Note: the PDK is modified. The flow below ran on IHP SG13G2 with a modified .lib file, in which the cells' delays, pin capacitances and power were randomly rescaled. The results are therefore not those of the original IHP SG13G2. The other PDK files (.lef, .gds, wire RC) are unchanged.

File: src/rtl/cpu_pkg.sv
// Shared CPU encodings: PC update style, branch condition, opcodes, sequencer state.
package cpu_pkg;

    localparam int INSTR_WIDTH  = 16;
    localparam int ADDR_WIDTH   = 6;
    localparam int RETIRE_WIDTH = 16;

    // PC update style (also decoded by programCounter)
    localparam logic [1:0] PS_HOLD = 2'd0;
    localparam logic [1:0] PS_INC  = 2'd1;
    localparam logic [1:0] PS_REL  = 2'd2;
    localparam logic [1:0] PS_ABS  = 2'd3;

    // Branch condition
    localparam logic [1:0] BC_ZERO   = 2'd0;
    localparam logic [1:0] BC_NZERO  = 2'd1;
    localparam logic [1:0] BC_ALWAYS = 2'd3;

    // Opcodes (IR[15:12]); 0x1..0x9 are ALU ops passed straight through
    localparam logic [3:0] OPC_NOP     = 4'h0;
    localparam logic [3:0] OPC_ALU_MIN = 4'h1;
    localparam logic [3:0] OPC_ALU_MAX = 4'h9;
    localparam logic [3:0] OPC_BZ      = 4'hA;
    localparam logic [3:0] OPC_BNZ     = 4'hB;
    localparam logic [3:0] OPC_BRA     = 4'hC;
    localparam logic [3:0] OPC_JMP     = 4'hD;
    localparam logic [3:0] OPC_HALT    = 4'hE;
    localparam logic [3:0] OPC_ILLEGAL = 4'hF;

    typedef enum logic [1:0] {
        FETCH = 2'd0,
        EXEC  = 2'd1,
        HALT  = 2'd2
    } seq_state_t;

endpackage

File: src/rtl/instr_decoder.sv
// Combinational opcode decode into PC controls and register-file write controls.
import cpu_pkg::*;

module instr_decoder (
    input  logic [3:0] i_opcode,
    output logic [1:0] o_ps,
    output logic [1:0] o_bc,
    output logic [3:0] o_alu_op,
    output logic       o_rf_write_en,
    output logic       o_is_halt,
    output logic       o_is_illegal
);

    // Opcode -> controls; anything not named behaves like NOP
    always_comb begin
        o_ps          = PS_INC;
        o_bc          = BC_ALWAYS;
        o_alu_op      = 4'h0;
        o_rf_write_en = 1'b0;
        o_is_halt     = 1'b0;
        o_is_illegal  = 1'b0;
        if (i_opcode >= OPC_ALU_MIN && i_opcode <= OPC_ALU_MAX) begin
            o_alu_op      = i_opcode;
            o_rf_write_en = 1'b1;
        end else begin
            case (i_opcode)
                OPC_BZ:      begin o_ps = PS_REL; o_bc = BC_ZERO;  end
                OPC_BNZ:     begin o_ps = PS_REL; o_bc = BC_NZERO; end
                OPC_BRA:     o_ps = PS_REL;
                OPC_JMP:     o_ps = PS_ABS;
                OPC_HALT:    begin o_ps = PS_HOLD; o_is_halt = 1'b1; end
                OPC_ILLEGAL: o_is_illegal = 1'b1;
                default:     ;
            endcase
        end
    end

endmodule

File: src/rtl/fetch_sequencer.sv
// Fetch/execute sequencer: fetches via the PC address, latches IR, and drives
// PC/register-file controls for exactly one EXEC cycle per instruction.
import cpu_pkg::*;

module fetch_sequencer (
    input  logic                    clk,
    input  logic                    reset,
    input  logic [ADDR_WIDTH-1:0]   pc_addr,
    output logic [ADDR_WIDTH-1:0]   imem_addr,
    output logic                    imem_req,
    input  logic                    imem_valid,
    input  logic [INSTR_WIDTH-1:0]  imem_data,
    output logic [1:0]              ps,
    output logic [1:0]              bc,
    output logic [3:0]              aa,
    output logic [3:0]              ba,
    output logic [3:0]              dr,
    output logic [3:0]              alu_op,
    output logic                    rf_write_en,
    output logic                    halted,
    output logic                    illegal_op,
    output logic [RETIRE_WIDTH-1:0] retired
);

    seq_state_t              r_state;
    logic [INSTR_WIDTH-1:0]  r_ir;
    logic                    r_illegal;
    logic [RETIRE_WIDTH-1:0] r_retired;

    logic [1:0] w_ps;
    logic [1:0] w_bc;
    logic [3:0] w_alu_op;
    logic       w_we;
    logic       w_is_halt;
    logic       w_is_illegal;
    logic       w_exec;

    instr_decoder u_dec (
        .i_opcode      (r_ir[15:12]),
        .o_ps          (w_ps),
        .o_bc          (w_bc),
        .o_alu_op      (w_alu_op),
        .o_rf_write_en (w_we),
        .o_is_halt     (w_is_halt),
        .o_is_illegal  (w_is_illegal)
    );

    assign w_exec = (r_state == EXEC);

    // Sequencer FSM plus IR, sticky illegal flag and saturating retire count
    always_ff @(posedge clk) begin
        if (reset) begin
            r_state   <= FETCH;
            r_ir      <= '0;
            r_illegal <= 1'b0;
            r_retired <= '0;
        end else begin
            case (r_state)
                FETCH: begin
                    if (imem_valid) begin
                        r_ir    <= imem_data;
                        r_state <= EXEC;
                    end
                end
                EXEC: begin
                    r_state <= w_is_halt ? HALT : FETCH;
                    if (w_is_illegal)
                        r_illegal <= 1'b1;
                    if (r_retired != {RETIRE_WIDTH{1'b1}})
                        r_retired <= r_retired + 1'b1;
                end
                HALT:    r_state <= HALT;
                default: r_state <= FETCH;
            endcase
        end
    end

    // PC is held with an unconditional HOLD everywhere except EXEC, where
    // the decode drives it combinationally so the PC samples it at EXEC's end
    always_comb begin
        ps          = w_exec ? w_ps     : PS_HOLD;
        bc          = w_exec ? w_bc     : BC_ALWAYS;
        alu_op      = w_exec ? w_alu_op : 4'h0;
        rf_write_en = w_exec & w_we;
    end

    assign imem_addr  = pc_addr;
    assign imem_req   = (r_state == FETCH);
    assign halted     = (r_state == HALT);
    assign dr         = r_ir[11:8];
    assign aa         = r_ir[7:4];
    assign ba         = r_ir[3:0];
    assign illegal_op = r_illegal;
    assign retired    = r_retired;

endmodule

File: config.mk
export PLATFORM = ihp-sg13g2
export DESIGN_NAME = fetch_sequencer
export DESIGN_NICKNAME = d
export VERILOG_FILES = /design/src/rtl/cpu_pkg.sv /design/src/rtl/instr_decoder.sv /design/src/rtl/fetch_sequencer.sv
export SDC_FILE = /design/constraint.sdc
export NUM_CORES = 1
export LEC_CHECK = 0
export ABC_AREA = 1
export BUFFER_PORTS_ARGS = -buffer_cell sg13g2_buf_2
export CORE_ASPECT_RATIO = 1.2
export CORE_MARGIN = 17
export CORE_UTILIZATION = 46
export DETAILED_ROUTE_END_ITERATION = 7
export LIB_FILES = /design/modified/sg13g2_stdcell_typ_1p20V_25C.lib
export PLACE_DENSITY = 0.73
export SYNTH_ARGS = -nofsm -noshare
export SYNTH_HDL_FRONTEND = slang
export SYNTH_HIERARCHICAL = 1
export SYNTH_SLANG_ARGS = --single-unit
File: constraint.sdc
create_clock -name clk -period 1.8 [get_ports clk]
set_clock_uncertainty 0.05 [all_clocks]
set_input_delay 0.09 -clock clk [delete_from_list [all_inputs] [get_ports clk]]
set_output_delay 0.09 -clock clk [all_outputs]
set_load 0.1 [all_outputs]
File: ihp-sg13g2_excerpts/config.mk
# Some lines of ihp-sg13g2/config.mk
# A value set with ?= is a default, which the design's own settings replace.
export DONT_USE_CELLS += \
sg13g2_lgcp_1 \
sg13g2_sighold \
sg13g2_slgcp_1 \
sg13g2_dfrbp_2
export CORE_MARGIN ?= 17.5
export PLACE_DENSITY ?= 0.65
export MIN_ROUTING_LAYER    ?= Metal2
export MAX_ROUTING_LAYER    ?= Metal5
File: ihp-sg13g2_excerpts/tech.lef
# Some lines of ihp-sg13g2/lef/sg13g2_tech.lef
LAYER Metal1
  TYPE ROUTING ;
  DIRECTION HORIZONTAL ;
  PITCH 0.42 ;
  WIDTH 0.16 ;
END Metal1
LAYER Metal2
  TYPE ROUTING ;
  DIRECTION VERTICAL ;
  PITCH 0.48 ;
  WIDTH 0.20 ;
END Metal2
LAYER Metal3
  TYPE ROUTING ;
  DIRECTION HORIZONTAL ;
  PITCH 0.42 ;
  WIDTH 0.20 ;
END Metal3
LAYER Metal4
  TYPE ROUTING ;
  DIRECTION VERTICAL ;
  PITCH 0.48 ;
  WIDTH 0.20 ;
END Metal4
LAYER Metal5
  TYPE ROUTING ;
  DIRECTION HORIZONTAL ;
  PITCH 0.42 ;
  WIDTH 0.20 ;
END Metal5
# Some lines of ihp-sg13g2/lef/sg13g2_stdcell.lef
SITE CoreSite
  CLASS CORE ;
  SIZE 0.48 BY 3.78 ;
END CoreSite
File: ihp-sg13g2_excerpts/setRC.tcl
# Some lines of ihp-sg13g2/setRC.tcl
# kohm/um and pF/um, for estimates until the routed wires are extracted.
set_layer_rc -layer Metal2 -resistance 2.53519E-03 -capacitance 1.69121E-04
set_layer_rc -layer Metal3 -resistance 1.54329E-03 -capacitance 1.82832E-04
set_layer_rc -layer Metal4 -resistance 6.31424E-04 -capacitance 1.66454E-04
set_layer_rc -layer Metal5 -resistance 6.84051E-04 -capacitance 8.57431E-05
set_wire_rc -signal -resistance 2.07259E-03 -capacitance 1.73072E-04
set_wire_rc -clock -resistance 2.48603E-03 -capacitance 1.44812E-04
File: ihp-sg13g2_excerpts/modified/cells.lib
/* Modified .lib (not the original IHP SG13G2 values) */
/* An excerpt, not the whole library; the values are the modified ones that the flow read. It holds,
   for a selection of cell families, the type with the most instances after synthesis of the first
   run. Some cells of the worst setup path after synthesis of the first run are included. Delay
   tables are given for some arcs of that path, cut to the rows and columns near its slews and
   loads. The other tables are samples, cut to their first index points. Other cells, attributes and
   tables are omitted. */
/* /design/modified/sg13g2_stdcell_typ_1p20V_25C.lib (modified) */
library (sg13g2_stdcell_typ_1p20V_25C) {
  delay_model : table_lookup;
  capacitive_load_unit (1,pf);
  leakage_power_unit : "1pW";
  time_unit : "1ns";
  voltage_unit : "1V";
  input_threshold_pct_fall : 50;
  input_threshold_pct_rise : 50;
  nom_voltage : 1.2;
  output_threshold_pct_fall : 50;
  output_threshold_pct_rise : 50;
  slew_lower_threshold_pct_fall : 20;
  slew_lower_threshold_pct_rise : 20;
  slew_upper_threshold_pct_fall : 80;
  slew_upper_threshold_pct_rise : 80;
  power_lut_template (POWER_7x7ds1) {
    variable_1 : input_transition_time;
    variable_2 : total_output_net_capacitance;
  }
  lu_table_template (TIMING_DELAY_7x7ds1) {
    variable_1 : input_net_transition;
    variable_2 : total_output_net_capacitance;
  }
  power_lut_template (passive_POWER_7x1ds1) {
    variable_1 : input_transition_time;
  }
  cell (sg13g2_a21oi_1) {
    area : 9.072;
    cell_leakage_power : 98.4502;
    pin (Y) {
      direction : "output";
      function : "!((A1*A2)+B1)";
      max_capacitance : 0.3;
      internal_power () {
        related_pin : "B1";
        rise_power (POWER_7x7ds1) {
          index_1 ("0.0186, 0.0966");
          index_2 ("0.001, 0.0234");
          values ( \
            "0.0015213, 0.00182483", \
            "0.00148097, 0.00165601" \
          );
        }
      }
    }
    pin (A1) {
      direction : "input";
      capacitance : 0.00316462;
    }
    pin (A2) {
      direction : "input";
      capacitance : 0.00320196;
    }
    pin (B1) {
      direction : "input";
      capacitance : 0.0030222;
    }
  }
  cell (sg13g2_a21oi_2) {
    area : 14.5152;
    pin (Y) {
      direction : "output";
      function : "!((A1*A2)+B1)";
      max_capacitance : 0.6;
      timing () {
        related_pin : "A1";
        timing_sense : negative_unate;
        timing_type : combinational;
        cell_fall (TIMING_DELAY_7x7ds1) {
          index_1 ("0.0186, 0.0966");
          index_2 ("0.001, 0.0468");
          values ( \
            "0.0191301, 0.0708234", \
            "0.0337737, 0.0930998" \
          );
        }
      }
    }
    pin (A1) {
      direction : "input";
      capacitance : 0.00610369;
    }
    pin (A2) {
      direction : "input";
      capacitance : 0.00638429;
    }
    pin (B1) {
      direction : "input";
      capacitance : 0.00592212;
    }
  }
  cell (sg13g2_buf_1) {
    area : 7.2576;
    cell_leakage_power : 111.42;
    pin (X) {
      direction : "output";
      function : "A";
      max_capacitance : 0.3;
    }
    pin (A) {
      direction : "input";
      capacitance : 0.0026029;
    }
  }
  cell (sg13g2_buf_8) {
    area : 23.5872;
    pin (X) {
      direction : "output";
      function : "A";
      max_capacitance : 2.4;
      timing () {
        related_pin : "A";
        timing_sense : positive_unate;
        timing_type : combinational;
        cell_fall (TIMING_DELAY_7x7ds1) {
          index_1 ("0.0186, 0.0966");
          index_2 ("0.001, 0.1872, 0.312");
          values ( \
            "0.0504326, 0.102867, 0.131442", \
            "0.0801584, 0.133561, 0.162183" \
          );
        }
      }
    }
    pin (A) {
      direction : "input";
      capacitance : 0.00985065;
    }
  }
  cell (sg13g2_dfrbpq_1) {
    area : 48.9888;
    cell_leakage_power : 576.883;
    pin (Q) {
      direction : "output";
      function : "IQ";
      max_capacitance : 0.3;
      timing () {
        related_pin : "CLK";
        timing_sense : non_unate;
        timing_type : rising_edge;
        cell_rise (TIMING_DELAY_7x7ds1) {
          index_1 ("0.0186, 0.0966, 0.174");
          index_2 ("0.108, 0.18, 0.3");
          values ( \
            "0.260082, 0.373613, 0.562744", \
            "0.281732, 0.395335, 0.584837", \
            "0.296261, 0.409819, 0.600113" \
          );
        }
      }
    }
    pin (CLK) {
      direction : "input";
      capacitance : 0.00282507;
      internal_power () {
        rise_power (passive_POWER_7x1ds1) {
          index_1 ("0.0186, 0.0966, 0.174");
          values ( \
            "0.0082851, 0.00799537, 0.00801517" \
          );
        }
      }
    }
    pin (D) {
      direction : "input";
      capacitance : 0.00144801;
    }
    pin (RESET_B) {
      direction : "input";
      capacitance : 0.00518839;
    }
    ff (IQ,IQN) {
      clear : "RESET_B'";
      clocked_on : "CLK";
      next_state : "D";
    }
  }
  cell (sg13g2_inv_1) {
    area : 5.4432;
    cell_leakage_power : 44.1022;
    pin (Y) {
      direction : "output";
      function : "!(A)";
      max_capacitance : 0.3;
      timing () {
        related_pin : "A";
        timing_sense : negative_unate;
        timing_type : combinational;
        cell_rise (TIMING_DELAY_7x7ds1) {
          index_1 ("0.0186, 0.0966");
          index_2 ("0.001, 0.0234");
          values ( \
            "0.0180969, 0.0747093", \
            "0.0350534, 0.112094" \
          );
        }
      }
    }
    pin (A) {
      direction : "input";
      capacitance : 0.00252336;
    }
  }
  cell (sg13g2_nand2_2) {
    area : 10.8864;
    cell_leakage_power : 101.175;
    pin (Y) {
      direction : "output";
      function : "!(A*B)";
      max_capacitance : 0.6;
      timing () {
        related_pin : "A";
        timing_sense : negative_unate;
        timing_type : combinational;
        cell_fall (TIMING_DELAY_7x7ds1) {
          index_1 ("0.0966, 0.174, 0.3294");
          index_2 ("0.001, 0.0468, 0.078");
          values ( \
            "0.0403913, 0.141005, 0.196869", \
            "0.0501813, 0.17085, 0.230141", \
            "0.0633585, 0.217806, 0.287118" \
          );
        }
      }
    }
    pin (A) {
      direction : "input";
      capacitance : 0.00609487;
    }
    pin (B) {
      direction : "input";
      capacitance : 0.00622731;
    }
  }
  cell (sg13g2_nand3_1) {
    area : 9.072;
    pin (Y) {
      direction : "output";
      function : "!(A*B*C)";
      max_capacitance : 0.3;
      timing () {
        related_pin : "A";
        timing_sense : negative_unate;
        timing_type : combinational;
        cell_fall (TIMING_DELAY_7x7ds1) {
          index_1 ("0.0186, 0.0966, 0.174, 0.3294");
          index_2 ("0.001, 0.0234");
          values ( \
            "0.0364616, 0.149602", \
            "0.0576191, 0.180177", \
            "0.0710756, 0.209433", \
            "0.0897612, 0.258302" \
          );
        }
      }
    }
    pin (A) {
      direction : "input";
      capacitance : 0.00313895;
    }
    pin (B) {
      direction : "input";
      capacitance : 0.00328034;
    }
    pin (C) {
      direction : "input";
      capacitance : 0.0032473;
    }
  }
  cell (sg13g2_nor2_1) {
    area : 7.2576;
    cell_leakage_power : 48.0956;
    pin (Y) {
      direction : "output";
      function : "!(A+B)";
      max_capacitance : 0.3;
    }
    pin (A) {
      direction : "input";
      capacitance : 0.00301027;
    }
    pin (B) {
      direction : "input";
      capacitance : 0.00288987;
    }
  }
  cell (sg13g2_nor4_2) {
    area : 21.7728;
    pin (Y) {
      direction : "output";
      function : "!(A+B+C+D)";
      max_capacitance : 0.6;
      timing () {
        related_pin : "D";
        timing_sense : negative_unate;
        timing_type : combinational;
        cell_rise (TIMING_DELAY_7x7ds1) {
          index_1 ("0.0186, 0.0966, 0.174");
          index_2 ("0.001, 0.0468");
          values ( \
            "0.0386049, 0.210747", \
            "0.0536531, 0.226629", \
            "0.0647342, 0.243558" \
          );
        }
      }
    }
    pin (A) {
      direction : "input";
      capacitance : 0.00570129;
    }
    pin (B) {
      direction : "input";
      capacitance : 0.00565999;
    }
    pin (C) {
      direction : "input";
      capacitance : 0.00561534;
    }
    pin (D) {
      direction : "input";
      capacitance : 0.00547863;
    }
  }
  cell (sg13g2_o21ai_1) {
    area : 9.072;
    cell_leakage_power : 77.2504;
    pin (Y) {
      direction : "output";
      function : "!((A1+A2)*B1)";
      max_capacitance : 0.3;
      timing () {
        related_pin : "A1";
        timing_sense : negative_unate;
        timing_type : combinational;
        cell_rise (TIMING_DELAY_7x7ds1) {
          index_1 ("0.0186, 0.0966");
          index_2 ("0.001, 0.0234, 0.039");
          values ( \
            "0.0360944, 0.120759, 0.178731", \
            "0.0514881, 0.138257, 0.196383" \
          );
        }
      }
      internal_power () {
        related_pin : "B1";
        rise_power (POWER_7x7ds1) {
          index_1 ("0.0186, 0.0966, 0.174");
          index_2 ("0.001, 0.0234, 0.039");
          values ( \
            "0.00110473, 0.00143974, 0.00143476", \
            "0.00100468, 0.00128577, 0.00131119", \
            "0.00110141, 0.00119141, 0.00128036" \
          );
        }
      }
    }
    pin (A1) {
      direction : "input";
      capacitance : 0.00313554;
    }
    pin (A2) {
      direction : "input";
      capacitance : 0.00310676;
    }
    pin (B1) {
      direction : "input";
      capacitance : 0.00298496;
    }
  }
  cell (sg13g2_tiehi) {
    area : 7.2576;
    cell_leakage_power : 38.9043;
    pin (L_HI) {
      direction : "output";
      function : "1";
    }
  }
  cell (sg13g2_xnor2_1) {
    area : 14.5152;
    cell_leakage_power : 218.139;
    pin (Y) {
      direction : "output";
      function : "!(A^B)";
      max_capacitance : 0.3;
      timing () {
        related_pin : "A";
        timing_sense : non_unate;
        timing_type : combinational;
        cell_rise (TIMING_DELAY_7x7ds1) {
          index_1 ("0.0186, 0.0966, 0.174");
          index_2 ("0.001, 0.0234, 0.039");
          values ( \
            "0.0462367, 0.158453, 0.234895", \
            "0.0696471, 0.185796, 0.262547", \
            "0.0841901, 0.209412, 0.286827" \
          );
        }
      }
    }
    pin (A) {
      direction : "input";
      capacitance : 0.00483474;
    }
    pin (B) {
      direction : "input";
      capacitance : 0.00437595;
    }
  }
}
Results with the modified .lib:
After elaboration in Yosys (flattened, before gate mapping):

Index checks and enable logic that the tools add are counted.

* add/sub/neg operators: 1
* $mul: 0
* div/mod/pow operators: 0
* order comparisons: 2
* eq/ne operators: 10
* shift operators: 0
* mux-type cells: 16
* bitwise logic cells: 1
* reductions and logical operators: 6

Operators with widths (number)
* $eq A4 B4 Y1 const B: 6
* $add A16 B1 Y16 const B: 1
* $ne A16 B16 Y1 const B: 1
* $mux W2: 6
* $pmux W2 S3: 2
* $mux W4: 2
* $reduce_and A2 Y1: 3
* $mux W1: 5
* $ge A4 B1 Y1 const B: 1
* $le A4 B4 Y1 const B: 1
* $pmux W2 S2: 1
* $reduce_or A3 Y1: 1
* $eq A2 B1 Y1 const B: 1
* $eq A2 B2 Y1 const B: 1
* $logic_not A2 Y1: 1
* $ne A2 B1 Y1 const B: 1
* $and A1 B1 Y1: 1
* $logic_and A1 B1 Y1: 1

* register bits: 35
* latch bits: 0
* bits in writable memories: 0
* memory bits (read-only): 0
* input bits: 25
* output and inout port bits: 46
* word-level logic and storage cells: 40
* memories: 0

Logic depth before layout (Yosys ltp):

Gate-level depths: netlist of the first run.

* word-level depth: 5
* mapped depth: 11
* mapped depth without buffers: 10

By module:

The synthesis of the first run kept the hierarchy.

Modules (own cells, without submodules)
* fetch_sequencer: instances 1, cells each 221, area each 3318.5 um^2, sequential area each 1714.6 um^2
* instr_decoder: instances 1, cells each 22, area each 205.0 um^2, sequential area each 0.0 um^2

Least setup slack after synthesis of the first run:

OpenSTA, ideal clock, no wires.

* path kind: reg-to-reg
* start: reg r_retired[0], in the netlist retired[0]
* end: reg r_retired[10], in the netlist retired[10]
* setup time: 66 ps
* data arrival time: 1156 ps
* required time: 1684 ps
* setup slack: 528 ps
* cell stages (with the launch flop): 11
* clock period less this slack: 1272 ps
* cell sequence: dfrbpq_1 > nand2_2 > nor4_2 > nand3_1 > nor4_2 > nand3_1 > nor4_2 > a21oi_2 > buf_8 > a21oi_1 > nor2_1

* cells in the longest elaborated chain, start to end: 2
* elaborated cells between the ends (all ways): 3
* those cells by class: add/sub: 1; eq/ne: 1; reduce/logical: 1

RTL lines
* from (decl): RTL line fetch_sequencer.sv:28 `logic [RETIRE_WIDTH-1:0] r_retired;`
* from (signal assigned): RTL line fetch_sequencer.sv:70 `r_retired <= r_retired + 1'b1;`
* branches (longest 2 deep; another with $add A16 B1 Y16)

Parallel ways; which one is timed is not known.
A chain may end at the register's enable or synchronous reset.

Worst setup path after layout of the first run:

* start: reg r_retired[1], in the netlist retired[1]
* end: reg r_retired[9], in the netlist retired[9]

Same word-level chain as after synthesis.

The excerpt's cells in the synthesized netlist of the first run:

Instances and area
* inv_1: number 36, area of all instances 196.0 um^2
* dfrbpq_1: number 35, area of all instances 1714.6 um^2
* o21ai_1: number 35, area of all instances 317.5 um^2
* a21oi_1: number 29, area of all instances 263.1 um^2
* nor2_1: number 27, area of all instances 196.0 um^2
* buf_1: number 25, area of all instances 181.4 um^2
* nand2_2: number 5, area of all instances 54.4 um^2
* nor4_2: number 4, area of all instances 87.1 um^2
* xnor2_1: number 3, area of all instances 43.5 um^2
* buf_8: number 2, area of all instances 47.2 um^2
* nand3_1: number 2, area of all instances 18.1 um^2
* a21oi_2: number 1, area of all instances 14.5 um^2
* tiehi: number 1, area of all instances 7.3 um^2
* other types (9): number 38, area of all instances 382.8 um^2
* all cells: number 243, area of all instances 3523.6 um^2

Slew, load and delay along the worst setup path after synthesis of the first run:

OpenSTA, ideal clock, no wires.

* path kind: reg-to-reg
* launch clock arrival: 0.0000 ns

Arcs
* dfrbpq_1: arc CLK -> Q, edge in and out rise -> rise, input transition 0.0000 ns, fanout 5, output load 0.1195 pF, arc delay 0.2730 ns, arrival at the output 0.2730 ns
* nand2_2: arc A -> Y, edge in and out rise -> fall, input transition 0.2784 ns, fanout 3, output load 0.0125 pF, arc delay 0.0949 ns, arrival at the output 0.3679 ns
* nor4_2: arc D -> Y, edge in and out fall -> rise, input transition 0.0738 ns, fanout 4, output load 0.0138 pF, arc delay 0.0974 ns, arrival at the output 0.4653 ns
* nand3_1: arc A -> Y, edge in and out rise -> fall, input transition 0.1110 ns, fanout 5, output load 0.0176 pF, arc delay 0.1531 ns, arrival at the output 0.6184 ns
* nor4_2: arc D -> Y, edge in and out fall -> rise, input transition 0.1595 ns, fanout 4, output load 0.0152 pF, arc delay 0.1177 ns, arrival at the output 0.7362 ns
* nand3_1: arc A -> Y, edge in and out rise -> fall, input transition 0.1239 ns, fanout 4, output load 0.0136 pF, arc delay 0.1347 ns, arrival at the output 0.8708 ns
* nor4_2: arc D -> Y, edge in and out fall -> rise, input transition 0.1326 ns, fanout 2, output load 0.0092 pF, arc delay 0.0902 ns, arrival at the output 0.9610 ns
* a21oi_2: arc A1 -> Y, edge in and out rise -> fall, input transition 0.0927 ns, fanout 5, output load 0.0225 pF, arc delay 0.0607 ns, arrival at the output 1.0217 ns
* buf_8: arc A -> X, edge in and out fall -> fall, input transition 0.0593 ns, fanout 10, output load 0.0518 pF, arc delay 0.0804 ns, arrival at the output 1.1020 ns
* a21oi_1: arc A1 -> Y, edge in and out fall -> rise, input transition 0.0287 ns, fanout 1, output load 0.0030 pF, arc delay 0.0329 ns, arrival at the output 1.1349 ns
* nor2_1: arc A -> Y, edge in and out rise -> fall, input transition 0.0430 ns, fanout 1, output load 0.0015 pF, arc delay 0.0214 ns, arrival at the output 1.1563 ns

* data arrival time: 1.1563 ns
* required time: 1.6844 ns
* setup slack: 0.5280 ns

Results with the modified .lib:
==> results.txt, run 1 <==
----------------------------------------------------
[Logic synthesis]
  Synth warnings ... 4
  Number of different library cells in the post-synthesis netlist ... 22
  Post-synthesis instance area ... 0.003524 mm^2
  Top post-synthesis cells by area ... sg13g2_dfrbpq_1 (49%), sg13g2_o21ai_1 (9.0%), sg13g2_a21oi_1 (7.5%)
  Commonest cells in the synthesized netlist ... sg13g2_inv_1 (36), sg13g2_dfrbpq_1 (35), sg13g2_o21ai_1 (35)
  Leading area contributor after synthesis ... sg13g2_dfrbpq_1
  Post-Syn Instances ... 243
  Post-synth top area share ... 48.66%
  Library cell with the highest instance count after synthesis ... sg13g2_inv_1
  Sequential share of the synthesized area ... 48.66%
  Flop and latch count out of synthesis ... 35
  Top FF cell, synth ... sg13g2_dfrbpq_1
  Post-Syn Area per Cell ... 14.50 um^2

[Route]
  Wirelength, routed ... 6667 um
  Residual DRC count ... 0
  Number of vias per cell after detailed routing ... 4.920
  Antenna-violating nets left ... 0
  Total via count after detailed routing ... 1727
  First drt pass iteration count ... 4
  Average routed wire per standard cell ... 18.99 um
  Initial DRC Count ... 93

[Run status]
  Status ... finished clean

[CTS]
  Clock root buffer master ... sg13g2_buf_4
  Worst-case clock buffer depth ... 2
  H-tree depth reported by CTS ... 3
  Insertion delay to the later sink of the worst-skew pair ... 180 ps
  TritonCTS buffer count ... 9
  TritonCTS clock tree ... done
  Resized Gates After CTS ... 0
  Clk sink count ... 35
  Clock-pin slew on the worst setup and hold paths ... 30 ps

[Setup path]
  Kind of end point of the critical path ... flip-flop
  Crit Path Category ... flip-flop to flip-flop
  Highest net fanout along the worst path ... 8
  Kind of launch point of the worst setup path ... flip-flop
  Data required time at the worst endpoint ... 1870 ps
  Crit path DAT ... 1400 ps

[Global route]
  Global route total overflow ... 0
  Total routing usage reported by global routing ... 6.441%
  Number of global-route vias before repair ... 1722
  Maximum number of pins on one net before global-route repair ... 9
  Number of antenna violations at the first check in global routing ... 0
  Wire length of the first global-routing pass ... 10560 um

[Floorplan]
  Row cnt ... 24
  Total number of tap cells ... 0
  Placeable core area ... 0.007185 mm^2
  Height of the chip ... 129.9 um
  Initial standard-cell utilization of the core ... 49.04%
  Die width ... 113.9 um
  Io pins ... 71
  Area enclosed by the die boundary ... 0.01479 mm^2

[STA]
  Unrepaired setup endpoints after global routing ... no
  Min Tclk post-route ... 1338 ps
  Summed negative setup slack over all endpoints ... 0 ps
  Max-fanout violation count ... 0
  Slew HR ... 91.90%
  Fmax ... 747.5 MHz
  Final-report setup violation count ... 0
  Least-Margin Pin Slew ... 203.1 ps
  Final hold violations ... 0
  Pins Over Slew Limit ... 0
  Portion of the clock cycle consumed by the worst path in the final layout ... 74.32%

[Cells and area]
  Count of inserted antenna diode cells ... 0
  Final Util ... 64.14%
  Fraction of layout cells with a size suffix above 1 ... 28.21%
  Fill cell instance count of the final layout ... 388
  Layout Cell Area excl Fill ... 0.004609 mm^2
  Number of nets in the finished design ... 373
  Post-Layout Cell Count ... 351
  Layout area overhead ... 30.79%

[Job]
  Number of max-capacitance violations reported ... 0

[Place]
  Placed inst area ... 0.004155 mm^2
  Number of buffers inserted by port buffering ... 58
  Placed instance count ... 320
  DP Wirelength ... 4904 um
  Final weighted congestion in routability-driven placement ... 0.5176

[Worst hold path]
  Class of the most critical hold timing path ... input port to flip-flop

[Power]
  Power Density ... 344.0 mW/mm^2
  Leak pwr ... 139.8 nW
  Peak supply drop ... 0.001985 V

----------------------------------------------------
## cell usage in the layout, fill, tap and decap left out, drive strengths merged
master	Yosys	final
tiehi	1	35
inv	40	40
nor2b	10	10
nand2	8	8
buf	27	84
a21oi	30	30
xor2	2	2
nand3	2	2
nor4	4	4
nor2	39	39
o21ai	35	35
xnor2	3	3
dlygate4sd3	0	17
nand2b	2	2
nor3	5	5
dfrbpq	35	35
## worst max-delay path: stages (launching register included)
cell             delay, ps
sg13g2_dfrbpq_1        130
sg13g2_nand2_2          60
sg13g2_nor4_2          110
sg13g2_nand3_1         180
sg13g2_nor4_2          140
sg13g2_nand3_1         170
sg13g2_nor4_2          100
sg13g2_a21oi_2          80
sg13g2_buf_1           170
sg13g2_a21oi_1          60
sg13g2_nor2_1           20
## logic make-up after synthesis
family,count (synthesis),share of synthesized area [%]
buf+inv,67,13.18
xor+xnor,5,2.060
compound gates,65,16.89
flops,35,48.66
simple gates,70,19.00
other cells,1,0.2060
## power by group
part / switching, mW / internal (mW)
combinational: 0.230 / 0.0819
clock: 0.191 / 0.232
sequential: 0.0232 / 0.827
## metrics by stage
stage	worst slack (ps)	hold slack, ps	power [mW]
after floorplan	528.0	68.60	1.115
after global placement	540.3	105.3	1.141
after detailed placement	475.6	107.1	1.145
after CTS	471.0	58.07	1.596
after global routing	334.3	61.27	1.659
final	462.2	72.15	1.586
## final cells by class
cell class	instances	area (um^2)	area share [%]
multi-input cells	140	1337	29.02
flip-flops and latches	35	1715	37.20
clock buffers	14	176.0	3.819
repair buffers	87	890.9	19.33
tie cells	35	254.0	5.512
inverters	40	235.9	5.118
## state kept, by name, summed over array words and instances (netlist names)
signal,cells
illegal_op,1
r_state,2
retired,16
r_ir,16
## layer usage
layer   GRT usage [%]  vias up  routed length, um
Metal1              -      960                  -
Metal4              0        0                150
Metal2          16.93      731               3837
Metal3          9.476       36               2679
Metal5              0        -                  0
## worst paths after layout
check | startpoint | end | slack, ps | cells past startpoint
setup / recovery | retired[1] | retired[9] | 460 | 10
hold / removal | imem_valid | r_ir[6] | 70 | 3
setup reg to reg | retired[1] | retired[9] | 460 | 10
hold reg to reg | illegal_op | illegal_op | 110 | 2
## timing repair
action                                 in CTS  in global routing
setup buffers                               0                  0
endpoints found under the hold margin      21                  0
hold buffers                               17                  0
Power figures use the tool's default switching activity.
==> run 2, diff against run 1 <==
Settings changed: ABC_AREA 1 to 0.
Clock period 1.8 ns to 1.38 ns, I/O delays scaled along.
Results with the modified .lib:
==> run 2 against run 1 <==
Register-to-register slack worse by 120 ps. Final cell count fell by 2.6%. Routed wire length grew 0.54%. Area after synthesis is 2.7% lower. Clock power grew 30%. Hold slack lost 5.0 ps. Power is 19% higher. Highest routed layer unchanged. Clock-buffer cell count stayed put. Critical path type unchanged. Core utilization grew 0.53 points. Sequential cell count stayed put. Combinational power decreased by 17%. Largest cell class unchanged.
==> results.txt, run 2 <==
----------------------------------------------------
[STA]
  Final hold violations ... 0 (unchanged)
  Least-Margin Pin Slew ... 303.2 ps (+100.1 ps)
  Slew HR ... 87.91% (-4.0 points)
  Max-fanout violation count ... 0 (unchanged)
  Pins Over Slew Limit ... 0 (unchanged)
  Summed negative setup slack over all endpoints ... 0 ps (unchanged)
  Fmax ... 966.0 MHz (+29%)
  Final-report setup violation count ... 0 (unchanged)
  Portion of the clock cycle consumed by the worst path in the final layout ... 75.02% (+0.70 points)
  Unrepaired setup endpoints after global routing ... no
  Min Tclk post-route ... 1035 ps (-302.5 ps)

[CTS]
  Clock-pin slew on the worst setup and hold paths ... 30 ps (about the same)
  TritonCTS buffer count ... 9 (unchanged)
  Insertion delay to the later sink of the worst-skew pair ... 180 ps (about the same)
  Clock root buffer master ... sg13g2_buf_4
  TritonCTS clock tree ... done
  Clk sink count ... 35 (unchanged)
  H-tree depth reported by CTS ... 3 (unchanged)
  Worst-case clock buffer depth ... 2 (unchanged)
  Resized Gates After CTS ... 0 (unchanged)

[Cells and area]
  Fraction of layout cells with a size suffix above 1 ... 21.64% (-6.6 points)
  Fill cell instance count of the final layout ... 395 (+1.8%)
  Sequential cell area ... 0.001715 mm^2 (unchanged)
  Number of nets in the finished design ... 364 (-2.4%)
  Count of inserted antenna diode cells ... 0 (unchanged)
  Layout area overhead ... 33.93%
  Most common library cell in the layout ignoring fill and taps ... sg13g2_buf_2
  Leading cell types in the layout, fill and taps excluded ... sg13g2_buf_2 (63), sg13g2_nand2_1 (37), sg13g2_dfrbpq_1 (35), sg13g2_tiehi (35), sg13g2_a21oi_1 (27)
  Area of the multi-input gates ... 0.001433 mm^2 (+7.2%)
  Post-Layout Cell Count ... 342 (-2.6%)

[Place]
  Number of buffers inserted by port buffering ... 58 (unchanged)
  Final weighted congestion in routability-driven placement ... 0.4877 (-5.8%)
  Placed instance count ... 307 (-4.1%)
  DP Wirelength ... 5085 um (+3.7%)

[Logic synthesis]
  Post-Syn Instances ... 231 (-4.9%)
  Number of different library cells in the post-synthesis netlist ... 28 (+27%)
  Sequential share of the synthesized area ... 50.03% (+1.4 points)
  Library cell with the highest instance count after synthesis ... sg13g2_nand2_1
  Commonest cells in the synthesized netlist ... sg13g2_nand2_1 (37), sg13g2_dfrbpq_1 (35), sg13g2_a21oi_1 (27)
  Flop and latch count out of synthesis ... 35 (unchanged)
  Post-Syn Area per Cell ... 14.84 um^2 (+2.3%)
  Post-synth top area share ... 50.03% (+1.4 points)
  Top FF cell, synth ... sg13g2_dfrbpq_1
  Top post-synthesis cells by area ... sg13g2_dfrbpq_1 (50%), sg13g2_nand2_1 (7.8%), sg13g2_a21oi_1 (7.1%)
  Synth warnings ... 4 (unchanged)
  Post-synthesis instance area ... 0.003427 mm^2 (-2.7%)
  Leading area contributor after synthesis ... sg13g2_dfrbpq_1

[Power]
  Peak supply drop ... 0.009962 V (+400%)
  Combinational fraction of design power ... 13.7% (-6.0 points)
  Flop pwr share ... 57.0% (+3.4 points)
  Internal power contribution ... 1.442 mW (+26%)
  Switching share of power ... 23.46% (-4.6 points)
  Leak pwr ... 135.0 nW (-3.5%)
  Power Density ... 410.4 mW/mm^2 (+19%)
  Clock network power share ... 29.3% (+2.6 points)
  Total net switching power ... 0.4420 mW (-0.61%)

[Setup path]
  Highest net fanout along the worst path ... 8 (unchanged)
  Kind of end point of the critical path ... flip-flop
  Data required time at the worst endpoint ... 1440 ps (-430 ps)
  Crit path DAT ... 1100 ps (-300 ps)
  Kind of launch point of the worst setup path ... flip-flop
  Crit Path Category ... flip-flop to flip-flop

[Route]
  Wire length on Metal2 ... 3920 um (+2.2%)
  Highest routed layer ... Metal4
  Residual DRC count ... 0 (unchanged)
  First drt pass iteration count ... 4 (unchanged)
  Wirelength, routed ... 6703 um (+0.54%)
  Number of vias per cell after detailed routing ... 5.137 (+4.4%)
  Metal3 wire length ... 2696 um (+0.63%)
  Antenna-violating nets left ... 0 (unchanged)
  Initial DRC Count ... 48 (-48%)
  Average routed wire per standard cell ... 19.60 um (+3.2%)
  WL Metal4 ... 86 um (-43%)
  Total via count after detailed routing ... 1757 (+1.7%)

[Floorplan]
  Total number of tap cells ... 0 (unchanged)
  Initial standard-cell utilization of the core ... 48.29% (-0.75 points)
  Die width ... 112.8 um (-0.97%)
  Area enclosed by the die boundary ... 0.01450 mm^2 (-2.0%)
  Row cnt ... 24 (unchanged)
  Placeable core area ... 0.007098 mm^2 (-1.2%)
  Io pins ... 71 (unchanged)
  Height of the chip ... 128.6 um (-1.0%)

[Global route]
  Number of global-route vias before repair ... 1786 (+3.7%)
  Wire length of the first global-routing pass ... 10730 um (+1.6%)
  Total routing usage reported by global routing ... 6.769% (+0.33 points)
  Number of antenna violations at the first check in global routing ... 0 (unchanged)
  Global route total overflow ... 0 (unchanged)
  Maximum number of pins on one net before global-route repair ... 9 (unchanged)

[Run status]
  Status ... finished clean

[Job]
  Number of max-capacitance violations reported ... 0 (unchanged)

[Worst hold path]
  Class of the most critical hold timing path ... input port to flip-flop

----------------------------------------------------
run 2: power by group through the flow:
| stage | Clock [mW] | Combinational [mW] | Sequential (mW) |
|---|---|---|---|
| 2_1_floorplan | 0 | 0.196 | 1.09 |
| 3_3_place_gp | 0 | 0.220 | 1.08 |
| 3_5_place_dp | 0 | 0.221 | 1.08 |
| 4_1_cts | 0.565 | 0.258 | 1.07 |
| 5_1_grt | 0.610 | 0.279 | 1.08 |
| 6_report | 0.551 | 0.259 | 1.07 |
run 2: worst paths after layout:
check | to | depth (start not counted) | startpoint | slack [ps]
max | r_ir[6] | 6 | r_state[1] | 340
min | retired[8] | 3 | reset | 70
max reg2reg | r_ir[6] | 6 | r_state[1] | 340
min reg2reg | illegal_op | 2 | illegal_op | 110
run 2: kinds of logic (layout without fill, tap and decap cells):
| kind of cell | Yosys count | count (layout) | synth area share, % |
|---|---|---|---|
| muxes | 2 | 2 | 1.059 |
| xor gates and xnor gates | 1 | 1 | 0.4235 |
| AOI/OAI and AO/OA | 37 | 37 | 10.06 |
| DFF | 35 | 35 | 50.03 |
| other | 1 | 35 | 0.2118 |
| buffers and inverters | 38 | 115 | 7.941 |
| and+or+nand+nor | 117 | 117 | 30.28 |
run 2: what timing repair did:
item | in CTS | in global routing
hold buffers | 21 | 0
endpoints found under the setup margin | 0 | 0
hold endpoints to repair | 16 | 0
setup buffers | 0 | 0
run 2: area by class of cell:
| type | instances | share of cell area [%] |
|---|---|---|
| clock buffer | 14 | 3.834 |
| multi-input combinational | 157 | 31.23 |
| sequential | 35 | 37.35 |
| inverter | 9 | 1.067 |
| timing repair buffer | 92 | 20.99 |
| tie | 35 | 5.534 |
run 2: critical path, cell delays in order (launching register included):
cell and delay, ps:
sg13g2_dfrbpq_1 110, sg13g2_nor2_1 70, sg13g2_and2_1 190, sg13g2_buf_1 150
sg13g2_nand2_1 60, sg13g2_a21oi_1 40, sg13g2_dlygate4sd3_1 290
run 2: through the flow:
step                      util, %  total power [mW]  instance area [um^2]  hold WS, ps  setup WS (ps)
after global placement      57.36             1.302                  4072        88.40          494.2
final                       64.67             1.884                  4590        67.13          344.8
after CTS                   64.67             1.897                  4590        66.41          345.8
after detailed placement    57.36             1.305                  4072        88.40          474.9
after floorplan                 -             1.285                  3674        80.92          290.9
after global routing        64.67             1.964                  4590        78.74          260.8
run 2: layer usage:
metal   global-route usage (%)  up-vias
Metal1                       -      971
Metal3                   9.532       24
Metal5                       0        -
Metal4                 0.03351        0
Metal2                   18.67      762
==> run 3, diff against run 2 <==
Settings changed: PLACE_DENSITY 0.73 to 0.76.
Clock period 1.38 ns to 0.9 ns, I/O delays scaled along.
Results with the modified .lib:
==> run 3 against run 2 <==
Combinational power grew 53%. Critical path depth shrank 1. Largest power group unchanged. Highest routed layer unchanged. Register-to-register slack lost 270 ps. First-iteration DRC count grew to 2.5 times the previous value. Sequential cell count is the same.
==> results.txt, run 3 (synthesis gave the netlist of run 2 again) <==
----------------------------------------------------
[Setup path]
  Worst flop-to-flop path endpoint ... retired[14]
  CP max stage delay ... 130 ps (-160 ps)
  Setup crit start ... r_ir[14]
  Kind of end point of the critical path ... primary output
  Number of cell instances on the worst register-to-register path ... 4 (-2)
  Crit-path slowest cell ... sg13g2_buf_4
  Crit path cell chain ... buf_1 > o21ai_1 > nor2b_1 > and2_1 > buf_4
  Worst flop-to-flop path startpoint ... r_state[1]
  Crit Path Category ... flip-flop to primary output
  Highest net fanout along the worst path ... 6 (-2)
  Minimum setup slack among reg-to-reg paths ... 70 ps (-270 ps)
  Kind of launch point of the worst setup path ... flip-flop
  Data required time at the worst endpoint ... 810 ps (-630 ps)
  Crit path DAT ... 760 ps (-340 ps)

[STA]
  Min Tclk post-route ... 856.1 ps
  Max-fanout violation count ... 0 (unchanged)
  Portion of the clock cycle consumed by the worst path in the final layout ... 95.12%
  Fmax ... 1168 MHz
  Pins Over Slew Limit ... 0 (unchanged)
  Slew HR ... 90.87% (+3.0 points)
  Final-report setup violation count ... 0 (unchanged)
  Least-Margin Pin Slew ... 228.9 ps (-74.36 ps)
  Final hold violations ... 0 (unchanged)

[Place]
  Final weighted congestion in routability-driven placement ... 0.4943 (+1.4%)
  Number of buffers inserted by port buffering ... 58 (unchanged)
  DP Wirelength ... 5228 um (+2.8%)
  Placed inst area ... 0.004099 mm^2 (+0.67%)

[Route]
  First drt pass iteration count ... 4 (unchanged)
  Initial DRC Count ... 120 (+150%)
  Wirelength, routed ... 7030 um (+4.9%)
  Total via count after detailed routing ... 1747 (-0.57%)
  Residual DRC count ... 0 (unchanged)
  Antenna-violating nets left ... 0 (unchanged)
  Average routed wire per standard cell ... 20.56 um (+4.9%)
  Number of vias per cell after detailed routing ... 5.108 (-0.57%)

[Floorplan]
  Die width ... 112.8 um (unchanged)
  Height of the chip ... 128.6 um (unchanged)
  Total number of tap cells ... 0 (unchanged)
  Row cnt ... 24 (unchanged)
  Io pins ... 71 (unchanged)
  Placeable core area ... 0.007098 mm^2 (unchanged)
  Area enclosed by the die boundary ... 0.01450 mm^2 (unchanged)
  Initial standard-cell utilization of the core ... 48.29% (unchanged)

[CTS]
  Worst-case clock buffer depth ... 2 (unchanged)
  Insertion delay to the later sink of the worst-skew pair ... 180 ps (about the same)
  Clock root buffer master ... sg13g2_buf_4
  TritonCTS buffer count ... 9 (unchanged)
  TritonCTS clock tree ... done
  Clk sink count ... 35 (unchanged)
  Setup fix buffers added after clock tree synthesis ... 0 (unchanged)
  H-tree depth reported by CTS ... 3 (unchanged)
  Clock-pin slew on the worst setup and hold paths ... 30 ps (about the same)

[Cells and area]
  Fraction of layout cells with a size suffix above 1 ... 23.68% (+2.0 points)
  Layout area overhead ... 34.57%
  Number of nets in the finished design ... 362 (-0.55%)
  Most common library cell in the layout ignoring fill and taps ... sg13g2_buf_2
  Final Util ... 64.98% (+0.31 points)
  Layout Cell Area excl Fill ... 0.004612 mm^2 (+0.47%)
  Leading cell types in the layout, fill and taps excluded ... sg13g2_buf_2 (57), sg13g2_nand2_1 (37), sg13g2_tiehi (35), sg13g2_dfrbpq_1 (30), sg13g2_a21oi_1 (27)
  Count of inserted antenna diode cells ... 0 (unchanged)
  Fill cell instance count of the final layout ... 382 (-3.3%)

[Global route]
  Number of antenna violations at the first check in global routing ... 0 (unchanged)
  Number of global-route vias before repair ... 1736 (-2.8%)
  Wire length of the first global-routing pass ... 10860 um (+1.2%)
  Total routing usage reported by global routing ... 6.900% (+0.13 points)
  Maximum number of pins on one net before global-route repair ... 9 (unchanged)
  Global route total overflow ... 0 (unchanged)

[Power]
  Power Density ... 629.9 mW/mm^2 (+53%)
  Internal power contribution ... 2.213 mW (+53%)
  Combinational fraction of design power ... 13.6% (about the same)
  Flop pwr share ... 56.7% (-0.3 points)
  Leak pwr ... 137.2 nW (+1.6%)
  Switching share of power ... 23.82% (+0.36 points)
  Total net switching power ... 0.6920 mW (+57%)
  Peak supply drop ... 0.003940 V (-60%)
  Clock network power share ... 29.7% (+0.4 points)

[Job]
  Number of max-capacitance violations reported ... 0 (unchanged)

[Run status]
  Status ... finished clean

[Worst hold path]
  Class of the most critical hold timing path ... input port to primary output
  Worst Hold Path EP ... imem_addr[5]
  WHS Path Cells ... 0 (-3)
  Start point of the worst hold path ... pc_addr[5]

----------------------------------------------------
run 3: worst max path at each step:
stage / to / slack (ps) / depth (start not counted)
2_1_floorplan: retired[14] / 3 / 4
3_3_place_gp: retired[14] / 110 / 4
3_5_place_dp: retired[14] / 80 / 4
4_1_cts: ps[1] / 2 / 4
5_1_grt: rf_write_en / -10 / 5
6_report: rf_write_en / 40 / 5
run 3: timing repair:
item,4_1_cts,5_1_grt
endpoints found under the hold margin,19,0
endpoints found under the setup margin,1,9
resized for setup,1,8
pin swaps,0,0
hold buffers,17,0
run 3: power groups by stage:
| stage | combinational [mW] | sequential, mW | clock [mW] |
|---|---|---|---|
| CTS | 0.387 | 1.65 | 0.891 |
| finish | 0.395 | 1.65 | 0.862 |
| floorplan | 0.301 | 1.67 | 0 |
| global route | 0.422 | 1.65 | 0.956 |
| detailed placement | 0.341 | 1.66 | 0 |
| global placement | 0.337 | 1.66 | 0 |
run 3: layout make-up:
type                       instances  area [um^2]  area share (%)
clock buffer                      14        176.0           3.816
clock inverter                     2        10.89          0.2360
inverter                           9        48.99           1.062
multi-input combinational        157         1437           31.16
sequential                        35         1724           37.37
tie                               35        254.0           5.507
timing repair buffer              90        961.6           20.85
run 3: per-stage QoR:
| step | power, mW | worst slack [ps] | hold WS, ps | setup TNS [ps] | instances |
|---|---|---|---|---|---|
| finish | 2.905 | 43.91 | 40.08 | 0 | 342 |
| floorplan | 1.972 | 2.629 | 56.92 | 0 | 265 |
| CTS | 2.924 | 1.502 | 40.40 | 0 | 342 |
| global route | 3.029 | -11.26 | 40.63 | -11.26 | 342 |
| detailed placement | 2.003 | 84.38 | 40.40 | 0 | 309 |
| global placement | 1.997 | 107.4 | 40.40 | 0 | 309 |
run 3: worst max-delay path: cells and delay by family, from the launching register on:
kind            cells  cell delay [ps]
compound gates      1               90
simple gates        2              160
flops               1              120
buf+inv             2              210
run 3: routing by layer:
layer	vias up	GRT usage [%]	wire, um
Metal5	-	0	0
Metal2	749	19.50	4159
Metal1	968	-	-
Metal3	30	9.355	2677
Metal4	0	0.03351	193
